===== src/rtl/rgb_stream_gen.sv =====
// Synthetic RGB frame source feeding the RGB input FIFO with {vsync, hsync, rgb} words.
// Counters and FSM advance only on accepted writes, so a full FIFO freezes the stream in place.
module rgb_stream_gen #(
  parameter int H_ACTIVE = 40,
  parameter int V_ACTIVE = 48,
  parameter int SLICES   = 128,
  parameter int H_BLANK  = 4,
  parameter int V_BLANK  = 8
) (
  input  logic        clk,
  input  logic        nrst,
  input  logic        enable,
  input  logic [1:0]  mode,
  input  logic [23:0] solid_color,
  input  logic        full,
  output logic        wr_en,
  output logic [23:0] rgb,
  output logic        hsync,
  output logic        vsync,
  output logic [6:0]  slice_cnt,
  output logic        frame_done,
  output logic [1:0]  dbg_state
);

  localparam int XW = $clog2(H_ACTIVE + H_BLANK + 1);
  localparam int YW = $clog2(V_ACTIVE + 1);
  localparam int VW = $clog2(V_BLANK + 1);
  localparam logic [XW-1:0] X_ACT_LAST = XW'(H_ACTIVE - 1);
  localparam logic [XW-1:0] X_LAST     = XW'(H_ACTIVE + H_BLANK - 1);
  localparam logic [YW-1:0] Y_LAST     = YW'(V_ACTIVE - 1);
  localparam logic [6:0]    S_LAST     = 7'(SLICES - 1);
  localparam logic [VW-1:0] V_LAST     = VW'(V_BLANK - 1);

  typedef enum logic [1:0] {S_IDLE, S_VBLANK, S_ACTIVE, S_HBLANK} state_t;

  state_t          r_state, w_state_nxt;
  logic [XW-1:0]   r_x, w_x_nxt;
  logic [YW-1:0]   r_y, w_y_nxt;
  logic [6:0]      r_s, w_s_nxt;
  logic [VW-1:0]   r_v, w_v_nxt;
  logic [1:0]      r_mode;
  logic [23:0]     r_color;
  logic            w_latch;
  logic [7:0]      w_x8, w_y8, w_r, w_g, w_b;

  always_ff @(posedge clk or negedge nrst) begin
    if (!nrst) begin
      r_state <= S_IDLE;
      r_x     <= '0;
      r_y     <= '0;
      r_s     <= '0;
      r_v     <= '0;
      r_mode  <= '0;
      r_color <= '0;
    end else begin
      r_state <= w_state_nxt;
      r_x     <= w_x_nxt;
      r_y     <= w_y_nxt;
      r_s     <= w_s_nxt;
      r_v     <= w_v_nxt;
      if (w_latch) begin
        r_mode  <= mode;
        r_color <= solid_color;
      end
    end
  end

  assign wr_en = (r_state != S_IDLE) && !full;

  always_comb begin
    w_state_nxt = r_state;
    w_x_nxt     = r_x;
    w_y_nxt     = r_y;
    w_s_nxt     = r_s;
    w_v_nxt     = r_v;
    w_latch     = 1'b0;
    if (r_state == S_IDLE) begin
      if (enable) begin
        w_state_nxt = S_VBLANK;
        w_v_nxt     = '0;
      end
    end else if (wr_en) begin
      case (r_state)
        S_VBLANK: begin
          if (r_v == V_LAST) begin
            w_v_nxt = '0;
            // enable is only sampled here, so a frame is never truncated
            if (enable) begin
              w_state_nxt = S_ACTIVE;
              w_latch     = 1'b1;
              w_x_nxt     = '0;
              w_y_nxt     = '0;
              w_s_nxt     = '0;
            end else begin
              w_state_nxt = S_IDLE;
            end
          end else begin
            w_v_nxt = r_v + VW'(1);
          end
        end
        S_ACTIVE: begin
          w_x_nxt = r_x + XW'(1);
          if (r_x == X_ACT_LAST) w_state_nxt = S_HBLANK;
        end
        S_HBLANK: begin
          if (r_x == X_LAST) begin
            w_x_nxt = '0;
            if (r_y != Y_LAST) begin
              w_y_nxt     = r_y + YW'(1);
              w_state_nxt = S_ACTIVE;
            end else if (r_s != S_LAST) begin
              w_y_nxt     = '0;
              w_s_nxt     = r_s + 7'd1;
              w_state_nxt = S_ACTIVE;
            end else begin
              w_state_nxt = S_VBLANK;
              w_v_nxt     = '0;
            end
          end else begin
            w_x_nxt = r_x + XW'(1);
          end
        end
        default: ;
      endcase
    end
  end

  assign w_x8 = 8'(r_x);
  assign w_y8 = 8'(r_y);

  // Pattern arithmetic is deliberately mod 256 on every channel
  always_comb begin
    w_r = '0;
    w_g = '0;
    w_b = '0;
    case (r_mode)
      2'd0: {w_r, w_g, w_b} = r_color;
      2'd1: begin
        w_r = {r_s, 1'b0};
        w_b = 8'hFF - {r_s, 1'b0};
      end
      2'd2: begin
        w_r = w_x8 * 8'd6;
        w_g = w_y8 * 8'd5;
        w_b = {r_s, 1'b0};
      end
      default: begin
        if (w_x8[3] ^ w_y8[4]) begin
          w_r = 8'hFF;
          w_g = 8'hFF;
          w_b = 8'hFF;
        end
      end
    endcase
  end

  assign rgb        = (r_state == S_ACTIVE) ? {w_b, w_g, w_r} : 24'd0;
  assign hsync      = (r_state == S_ACTIVE);
  assign vsync      = (r_state == S_ACTIVE) || (r_state == S_HBLANK);
  assign slice_cnt  = r_s;
  assign frame_done = (r_state == S_HBLANK) && (r_x == X_LAST) && (r_y == Y_LAST) && (r_s == S_LAST);
  assign dbg_state  = r_state;

endmodule


===== config.mk =====
export PLATFORM = ihp-sg13g2
export DESIGN_NAME = rgb_stream_gen
export DESIGN_NICKNAME = d
export VERILOG_FILES = /design/src/rtl/rgb_stream_gen.sv
export SDC_FILE = /design/constraint.sdc
export NUM_CORES = 1
export LEC_CHECK = 0
export CORE_MARGIN = 18
export CORE_UTILIZATION = 50
export DETAILED_ROUTE_END_ITERATION = 10
export DONT_BUFFER_PORTS = 1
export GPL_TIMING_DRIVEN = 0
export PLACE_DENSITY_LB_ADDON = 0.05
export RECOVER_POWER = 50
export SLEW_MARGIN = 20
export SYNTH_ARGS = -nofsm -noshare
export SYNTH_HDL_FRONTEND = slang
export SYNTH_SLANG_ARGS = --single-unit

===== constraint.sdc =====
create_clock -name clk -period 1.97 [get_ports clk]
set_input_delay 0.197 -clock clk [delete_from_list [all_inputs] [get_ports clk]]
set_output_delay 0.197 -clock clk [all_outputs]
set_load 0.005 [all_outputs]

==> results of run 1 <==
-- per-stage QoR --
stage,std cells,setup TNS [ps],setup WS (ps),hold WS [ps],instance area [sq um]
floorplan,433,0,731,255,6500
global placement,433,0,521,272,6500
detailed placement,463,-224,-33.2,273,6720
CTS,477,0,120,42.1,6870
global route,477,0,2.14,29.7,6870
finish,477,0,151,61.1,6870
-- final cells by class --
cell class / instances / area (sq um)
plain buffers: 45 / 532
clock inverters: 5 / 27.2
clock buffers: 9 / 131
repair buffers: 30 / 218
multi-input cells: 314 / 3340
inverters: 23 / 125
fillers: 725 / 5600
flip-flops and latches: 51 / 2500
-- report_power, final --
part / switching [mW] / internal [mW] / total [mW]
Sequential: 0.163 / 1.97 / 2.13
Clock: 0.233 / 0.176 / 0.410
Combinational: 1.13 / 0.936 / 2.07
-- path summary, 6_finish.rpt --
check / to / slack, ps / cells past startpoint
max: r_color[17] / 150 / 10
min: r_color[5] / 60 / 0
max reg2reg: r_color[17] / 150 / 10
min reg2reg: r_v[3] / 290 / 2
max in group asynchronous: r_y[2] / 1870 / 0
min in group clk: r_mode[1] / 60 / 2
-- metal layers --
metal | vias up | GRT usage | routed length (microns)
Metal5 | - | 0 | 0
Metal4 | 0 | 0 | 520
Metal3 | 92 | 0.147 | 6610
Metal2 | 1428 | 0.213 | 7070
Metal1 | 1634 | - | -
-- logic make-up (layout without fill, tap and decap cells) --
logic type                count (synthesis)  in the layout  share of synthesized area
and+or+nand+nor                         161            161                      0.218
xor gates and xnor gates                 11             11                     0.0246
muxes                                    40             40                      0.118
DFF                                      51             51                      0.384
buffers and inverters                    68            112                      0.101
AOI/OAI and AO/OA                       102            102                      0.154
-- critical path, delay by kind of cell, from the launching register on --
| kind | cells | cell delay (ps) |
|---|---|---|
| simple gates | 3 | 440 |
| flops | 1 | 180 |
| buf+inv | 6 | 870 |
| mux | 1 | 220 |
-- state kept, by name, indices dropped and copies added (netlist names) --
| signal | cells |
|---|---|
| r_y | 6 |
| r_mode | 2 |
| slice_cnt | 7 |
| dbg_state | 2 |
| r_v | 4 |
| r_x | 6 |
| r_color | 24 |
-- layout by cell type (no fill, tap or decap), types with 2 or more instances in the layout --
cell | Yosys | routed
a22oi_1 | 11 | 11
a221oi_1 | 6 | 6
nand2b_1 | 8 | 8
mux4_1 | 2 | 2
nor4_1 | 7 | 7
buf_4 | 8 | 17
and3_1 | 2 | 2
nor2b_1 | 6 | 6
a21o_1 | 6 | 6
dfrbpq_1 | 51 | 51
xnor2_1 | 8 | 8
xor2_1 | 3 | 3
mux2_1 | 38 | 38
buf_2 | 7 | 6
nand3_1 | 21 | 21
o21ai_1 | 34 | 34
buf_8 | 6 | 6
and2_1 | 13 | 13
nor3_1 | 7 | 7
nor2_1 | 38 | 38
nand2_1 | 33 | 33
nand4_1 | 14 | 14
or4_1 | 2 | 2
buf_1 | 23 | 54
inv_1 | 23 | 28
or2_1 | 3 | 3
a21oi_1 | 45 | 45
==> results.yml, run 1 <==
clock_network:
  cts_num_sinks: 51
  clockRootBuffer: "buf_4"
  cts_inserted_buffers: 9
  holdBufCountCts: 0
  h-tree-depth: 3
  cts_setup_buffers: 0
  cts.repair.resized: 0
  clk_path_buf_depth: 2
  clkTransAtPathRegs_ps: 50
  clk_latency_ps: 230
  cts_tree: "built"
synth:
  ys_types: 35
  syn-num-nets: 463
  synth_top_area_frac: 0.384
  yosys.area.top_type: "dfrbpq_1"
  synth-seq-cells: 51
  synth_commonest_cells: "51 x dfrbpq_1, 45 x a21oi_1, 38 x mux2_1, 38 x nor2_1, 34 x o21ai_1"
  synth_area_leaders: "dfrbpq_1 38%, mux2_1 11%, a21oi_1 6.3%, o21ai_1 4.7%, nor2_1 4.2%"
  syn-cell-area_sq_um: 6500
  yosysMostFrequentCell: "dfrbpq_1"
  ys.flop_type: "dfrbpq_1"
  netlist_instances: 433
  yosysWarnings: 1
  yosysSeqAreaShare: 0.384
  synth.avg_cell_area_sq_um: 15.0
detailed_routing:
  route.detailed.drc: 0
  vias: 3154
  firstDrtPassIters: 4
  totalWireLength_microns: 14200
  viasPerCell: 6.61
  drtIter0Drc: 178
  wire_per_inst_microns: 29.8
  ant_nets: 0
hold_path:
  min_path_type: "in2async"
place:
  gp_congestion: 0.528
  portBuffers: 0
  post-dp-hpwl_microns: 11300
final_layout:
  postLayoutCoreUtil: 0.551
  drive_above_1_share: 0.0734
  area_delta_synth_final_pct: 5.75
  antenna_cells: 0
  nets: 504
power:
  p_total_mw: 4.61
  p_leak_nw: 377
  powerDensity_nw_per_um2: 671
  peakVddDrop_mv: 8.25
floorplan:
  start_util: 0.521
  io_pins: 67
  die_w_microns: 150
  core.rowCount: 29
  coreArea_sq_um: 12500
  nWellTaps: 0
  die_h_microns: 150
  dieArea_sq_um: 22500
grt:
  grt-ovfl-total: 0
  track_usage: 0.0884
  grt_max_degree: 52
  grt_pass1_wl_microns: 22000
  first_global_vias: 3283
  antenna_found_initial: 0
worst_setup_path:
  setup.worst_path.start: "r_v[0]"
  cp_slowest_cell: "buf_1"
  cpMostUsedCell: "buf_4"
  crit_type: "reg2reg"
  end_kind: "flip-flop"
  worstPathCellList: "buf_4, nand3_1, or4_1, buf_4, nor2_2, buf_4, buf_1, buf_8, buf_1, mux2_1"
  cp.required_ps: 2090
  arrival_ps: 1940
  slowest_delay_ps: 230
  critPathMaxFanout: 8
  startpoint_type: "flip-flop"
  worstReg2RegStart: "r_v[0]"
sta:
  finClkSkew_ps: 4.62
  slew-limit-headroom: 0.849
  layout_min_cycle_time_ps: 1820
  min_period_over_period: 0.923
  fmax_mhz: 550
  worst_slew_pin_slew_ps: 378
  hold_viol_final: 0
  drv_fanout: 0
  setup_violations: 0
  rsz0062_at_grt: "no"
  drv_slew: 0
outcome:
  status: "finished clean"
job:
  maxCapViolCount: 0
Note: power is estimated with default switching activity, not from simulation.
==> run 2: changes to the inputs <==
--- a/config.mk
+++ b/config.mk
@@ -5,8 +5,7 @@
 export SDC_FILE = /design/constraint.sdc
 export NUM_CORES = 1
 export LEC_CHECK = 0
-export CORE_MARGIN = 18
-export CORE_UTILIZATION = 50
+export CORE_UTILIZATION = 65
 export DETAILED_ROUTE_END_ITERATION = 10
 export DONT_BUFFER_PORTS = 1
 export GPL_TIMING_DRIVEN = 0
==> run 2 against run 1 <==
  * Design area unchanged
  * Critical path depth down 1
  * First-iteration DRC count increased by 19%
  * Clock power increased by 2%
  * Non-clock buffer count did not move
  * Clock skew is 4.4 ps higher
  * Cell count did not move
  * Die area shrank 19%
  * Worst hold slack worse by 4.3 ps
  * Count of clock-buffer cells in the layout unchanged
  * Total power grew 0.55%
  * Register-to-register slack better by 30 ps
==> results.yml, run 2 (same netlist as run 1, synthesis figures left out) <==
floorplan:
  nWellTaps: 0
  io_pins: 67
  dieArea_sq_um: 18200
  start_util: 0.666
  die_w_microns: 135
  core.rowCount: 26
  die_h_microns: 135
  coreArea_sq_um: 9770
hold_path:
  min_path_type: "in2async"
power:
  p_int_mw: 3.08
  p_seq_frac: 0.461
  pwr-share-comb: 0.449
  p_total_mw: 4.64
  powerDensity_nw_per_um2: 675
  pwr-share-clk: 0.090
  peakVddDrop_mv: 6.80
  p_switching_mw: 1.56
  sw_frac_of_total: 0.336
  p_leak_nw: 220
clock_network:
  clockRootBuffer: "buf_4"
  cts_setup_buffers: 0
  cts_tree: "built"
  cts_num_sinks: 51
  holdBufCountCts: 0
  clk_latency_ps: 230
  cts_inserted_buffers: 9
  h-tree-depth: 3
  clk_path_buf_depth: 2
  clkTransAtPathRegs_ps: 50
worst_setup_path:
  slowest_delay_ps: 260
  cp_slowest_cell: "xor2_1"
  cpMostUsedCell: "buf_1"
  startpoint_type: "flip-flop"
  worstPathCellList: "buf_2, buf_1, xor2_1, and3_1, buf_1, buf_1, a21oi_1, nand3_1, and2_1"
  end_kind: "output pin"
  crit_type: "reg2out"
  critPathMaxFanout: 8
  cp.required_ps: 1770
  arrival_ps: 1630
sta:
  layout_min_cycle_time_ps: 1830
  setup_violations: 0
  hold_viol_final: 0
  rsz0062_at_grt: "no"
  fmax_mhz: 547
  drv_slew: 0
  drv_fanout: 0
  holdWs_ps: 56.7
  finalSetupTns_ps: 0
  worst_slew_pin_slew_ps: 441
  min_period_over_period: 0.929
  finClkSkew_ps: 8.99
  slew-limit-headroom: 0.824
detailed_routing:
  viasPerCell: 6.83
  totalWireLength_microns: 13700
  metal4WireLength_microns: 725
  wl_metal3_microns: 5960
  route.detailed.drc: 0
  firstDrtPassIters: 4
  vias: 3260
  wire_per_inst_microns: 28.7
  drtIter0Drc: 211
  ant_nets: 0
  metal2Wirelength_microns: 6960
final_layout:
  area_delta_synth_final_pct: 5.75
  postLayoutCoreUtil: 0.704
  nets: 504
  antenna_cells: 0
  final_common_cell: "buf_1"
  final_cell_mix: "53 x buf_1, 51 x dfrbpq_1, 45 x a21oi_1"
  largest_reg_flops: 24
  regMostFlops: "r_color"
  n_fill_cell: 464
  drive_above_1_share: 0.0734
outcome:
  status: "finished clean"
place:
  post-dp-hpwl_microns: 10800
  portBuffers: 0
  gp_congestion: 0.513
job:
  maxCapViolCount: 0
grt:
  grt-ovfl-total: 0
  antenna_found_initial: 0
  track_usage: 0.106
  grt_max_degree: 52
  grt_pass1_wl_microns: 21300
  first_global_vias: 3230
run 2: cell types whose count changed in the layout (fill, tap and decap cells not counted):
cell,before,now
and2_1,13,14
and2_2,1,0
buf_1,54,53
buf_2,6,7
run 2: final timing paths:
path	startpoint	endpoint	slack, ps	depth (start not counted)
setup / recovery	r_y[4]	rgb[12]	140	9
min in group clk	mode[0]	r_mode[0]	60	2
max in group asynchronous	nrst	r_x[2]	1880	0
setup reg to reg	r_v[0]	r_color[22]	180	10
hold reg to reg	r_v[3]	r_v[3]	310	2
hold / removal	nrst	r_color[18]	60	0
run 2: layout make-up:
class | instances | area, sq um | share of cell area
inverter | 23 | 125 | 0.0182
multi-input combinational | 314 | 3340 | 0.486
timing repair buffer | 30 | 220 | 0.0319
sequential | 51 | 2500 | 0.364
clock inverter | 5 | 27.2 | 0.00396
buffer | 45 | 532 | 0.0773
clock buffer | 9 | 131 | 0.0190
run 2: power groups by stage:
stage               Clock (mW)  Combinational (mW)  Sequential (mW)
floorplan                    0                1.58             2.10
detailed placement           0                2.04             2.16
global route             0.473                2.29             2.17
CTS                      0.430                2.06             2.14
global placement             0                1.89             2.15
finish                   0.417                2.08             2.14
run 2: metrics by stage:
step | area (sq um) | worst slack (ps) | instances
after global routing | 6870 | 0.419 | 477
final | 6870 | 141 | 477
after CTS | 6870 | 128 | 477
after detailed placement | 6720 | -16.0 | 463
after global placement | 6500 | 565 | 433
after floorplan | 6500 | 731 | 433
run 2: timing repair:
item                                    CTS  global route
endpoints found under the hold margin     0             0
endpoints found under the setup margin    0             2
gates resized for setup                   0             1
run 2: layer usage:
layer,share of wire,global-route usage
Metal2,0.51,0.270
Metal3,0.44,0.164
Metal4,0.053,0.00156
Metal5,0.0035,0
run 2: worst max-delay path, delay by kind of cell, from the launching register on:
| family | cells | cell delay [ps] |
|---|---|---|
| buffers and inverters | 4 | 520 |
| AND/OR/NAND/NOR | 3 | 350 |
| flip-flops | 1 | 180 |
| AO/OA/AOI/OAI | 1 | 80 |
| XOR/XNOR | 1 | 260 |
==> run 3: changes to the inputs <==
--- a/config.mk
+++ b/config.mk
@@ -5,7 +5,9 @@
 export SDC_FILE = /design/constraint.sdc
 export NUM_CORES = 1
 export LEC_CHECK = 0
-export CORE_UTILIZATION = 65
+export CELL_PAD_IN_SITES_DETAIL_PLACEMENT = 0
+export CELL_PAD_IN_SITES_GLOBAL_PLACEMENT = 1
+export CORE_UTILIZATION = 54
 export DETAILED_ROUTE_END_ITERATION = 10
 export DONT_BUFFER_PORTS = 1
 export GPL_TIMING_DRIVEN = 0
==> run 3 against run 2 <==
  * Wire length rose by 3.8%
  * Global-route usage down 1.4 points
  * Count of clock-buffer cells in the layout did not move
  * Critical path depth grew 1
  * Fmax hardly changed
  * Largest power group unchanged
==> results.yml, run 3 (same netlist as run 1, synthesis figures left out) <==
outcome:
  status: "finished clean"
sta:
  slew-limit-headroom: 0.822
  min_period_over_period: 0.928
  drv_slew: 0
  drv_fanout: 0
  holdWs_ps: 60.9
  finalSetupTns_ps: 0
  hold_viol_final: 0
  fmax_mhz: 547
  layout_min_cycle_time_ps: 1830
  fin_ws_ps: 141
  setup_violations: 0
  rsz0062_at_grt: "no"
  worst_slew_pin_slew_ps: 447
  finClkSkew_ps: 4.63
final_layout:
  finalNonFillerCells: 477
  final_cell_mix: "53 x buf_1, 51 x dfrbpq_1, 45 x a21oi_1"
  antenna_cells: 0
  largest_reg_flops: 24
  design_area_sq_um: 6870
  regMostFlops: "r_color"
  drive_above_1_share: 0.0734
  seq_area_sq_um: 2500
  area_delta_synth_final_pct: 5.75
  n_fill_cell: 649
  nets: 504
  multi_input_area_sq_um: 3340
  final_common_cell: "buf_1"
  postLayoutCoreUtil: 0.593
worst_setup_path:
  end_kind: "flip-flop"
  cpMostUsedCell: "buf_4"
  r2r_slack_ps: 140
  startpoint_type: "flip-flop"
  worstPathCellList: "buf_2, nand2b_2, or4_1, buf_4, nor2_2, buf_4, buf_1, buf_4, buf_1, mux2_1"
  arrival_ps: 1950
  reg2reg_depth: 10
  path_delay_family: "buffers and inverters"
  slowest_delay_ps: 220
  cp_slowest_cell: "buf_1"
  worstReg2RegStart: "dbg_state[0]"
  crit_type: "reg2reg"
  cp.required_ps: 2090
  critPathMaxFanout: 8
  r2r_end: "r_color[22]"
  worst-path-buf-inv: 6
clock_network:
  cts_setup_buffers: 0
  clockRootBuffer: "buf_4"
  cts_num_sinks: 51
  cts.repair.resized: 0
  clk_latency_ps: 240
  clkTransAtPathRegs_ps: 50
  cts_tree: "built"
  h-tree-depth: 3
  cts_inserted_buffers: 9
  holdBufCountCts: 0
  clk_path_buf_depth: 2
place:
  post-dp-hpwl_microns: 11200
  portBuffers: 0
  gp_congestion: 0.508
  place_area_sq_um: 6720
  dp_slack_ps: -57.8
  dp.cells: 463
floorplan:
  core.rowCount: 28
  dieArea_sq_um: 20900
  coreArea_sq_um: 11600
  io_pins: 67
  die_w_microns: 145
  start_util: 0.561
  nWellTaps: 0
  die_h_microns: 145
power:
  p_leak_nw: 327
  powerDensity_nw_per_um2: 674
  peakVddDrop_mv: 6.46
  p_total_mw: 4.63
detailed_routing:
  drtIter0Drc: 140
  firstDrtPassIters: 5
  ant_nets: 0
  totalWireLength_microns: 14200
  vias: 3175
  viasPerCell: 6.66
  wire_per_inst_microns: 29.8
  route.detailed.drc: 0
grt:
  antenna_found_initial: 0
  grt_pass1_wl_microns: 21800
  grt-ovfl-total: 0
  track_usage: 0.0923
  first_global_vias: 3158
  grt_max_degree: 52
job:
  maxCapViolCount: 0
hold_path:
  min_path_type: "in2async"
run 3: cell counts in the layout (fill, tap and decap cells not counted):
No cell type changed its count.
run 3: per-layer routing:
metal	global-route usage	up-vias	routed length (microns)
Metal5	0	-	0
Metal4	0	0	468
Metal3	0.146	82	6420
Metal2	0.233	1457	7320
Metal1	-	1636	-
run 3: area by class of cell:
cell class,count,share of cell area
multi-input cells,314,0.486
plain buffers,45,0.0773
clock buffers,9,0.0190
inverters,23,0.0182
flip-flops and latches,51,0.364
repair buffers,30,0.0319
clock inverters,5,0.00396
run 3: worst max path at each step:
stage	startpoint	end	cells after the start
finish	dbg_state[0]	r_color[22]	10
global route	r_y[4]	rgb[12]	9
CTS	dbg_state[0]	r_color[20]	10
detailed placement	full	r_color[20]	11
global placement	full	r_color[21]	8
floorplan	full	r_color[22]	8
run 3: report_power, final:
part | switching [mW] | internal [mW]
logic | 1.14 | 0.935
clock network | 0.243 | 0.177
registers | 0.163 | 1.97
total | 1.55 | 3.08
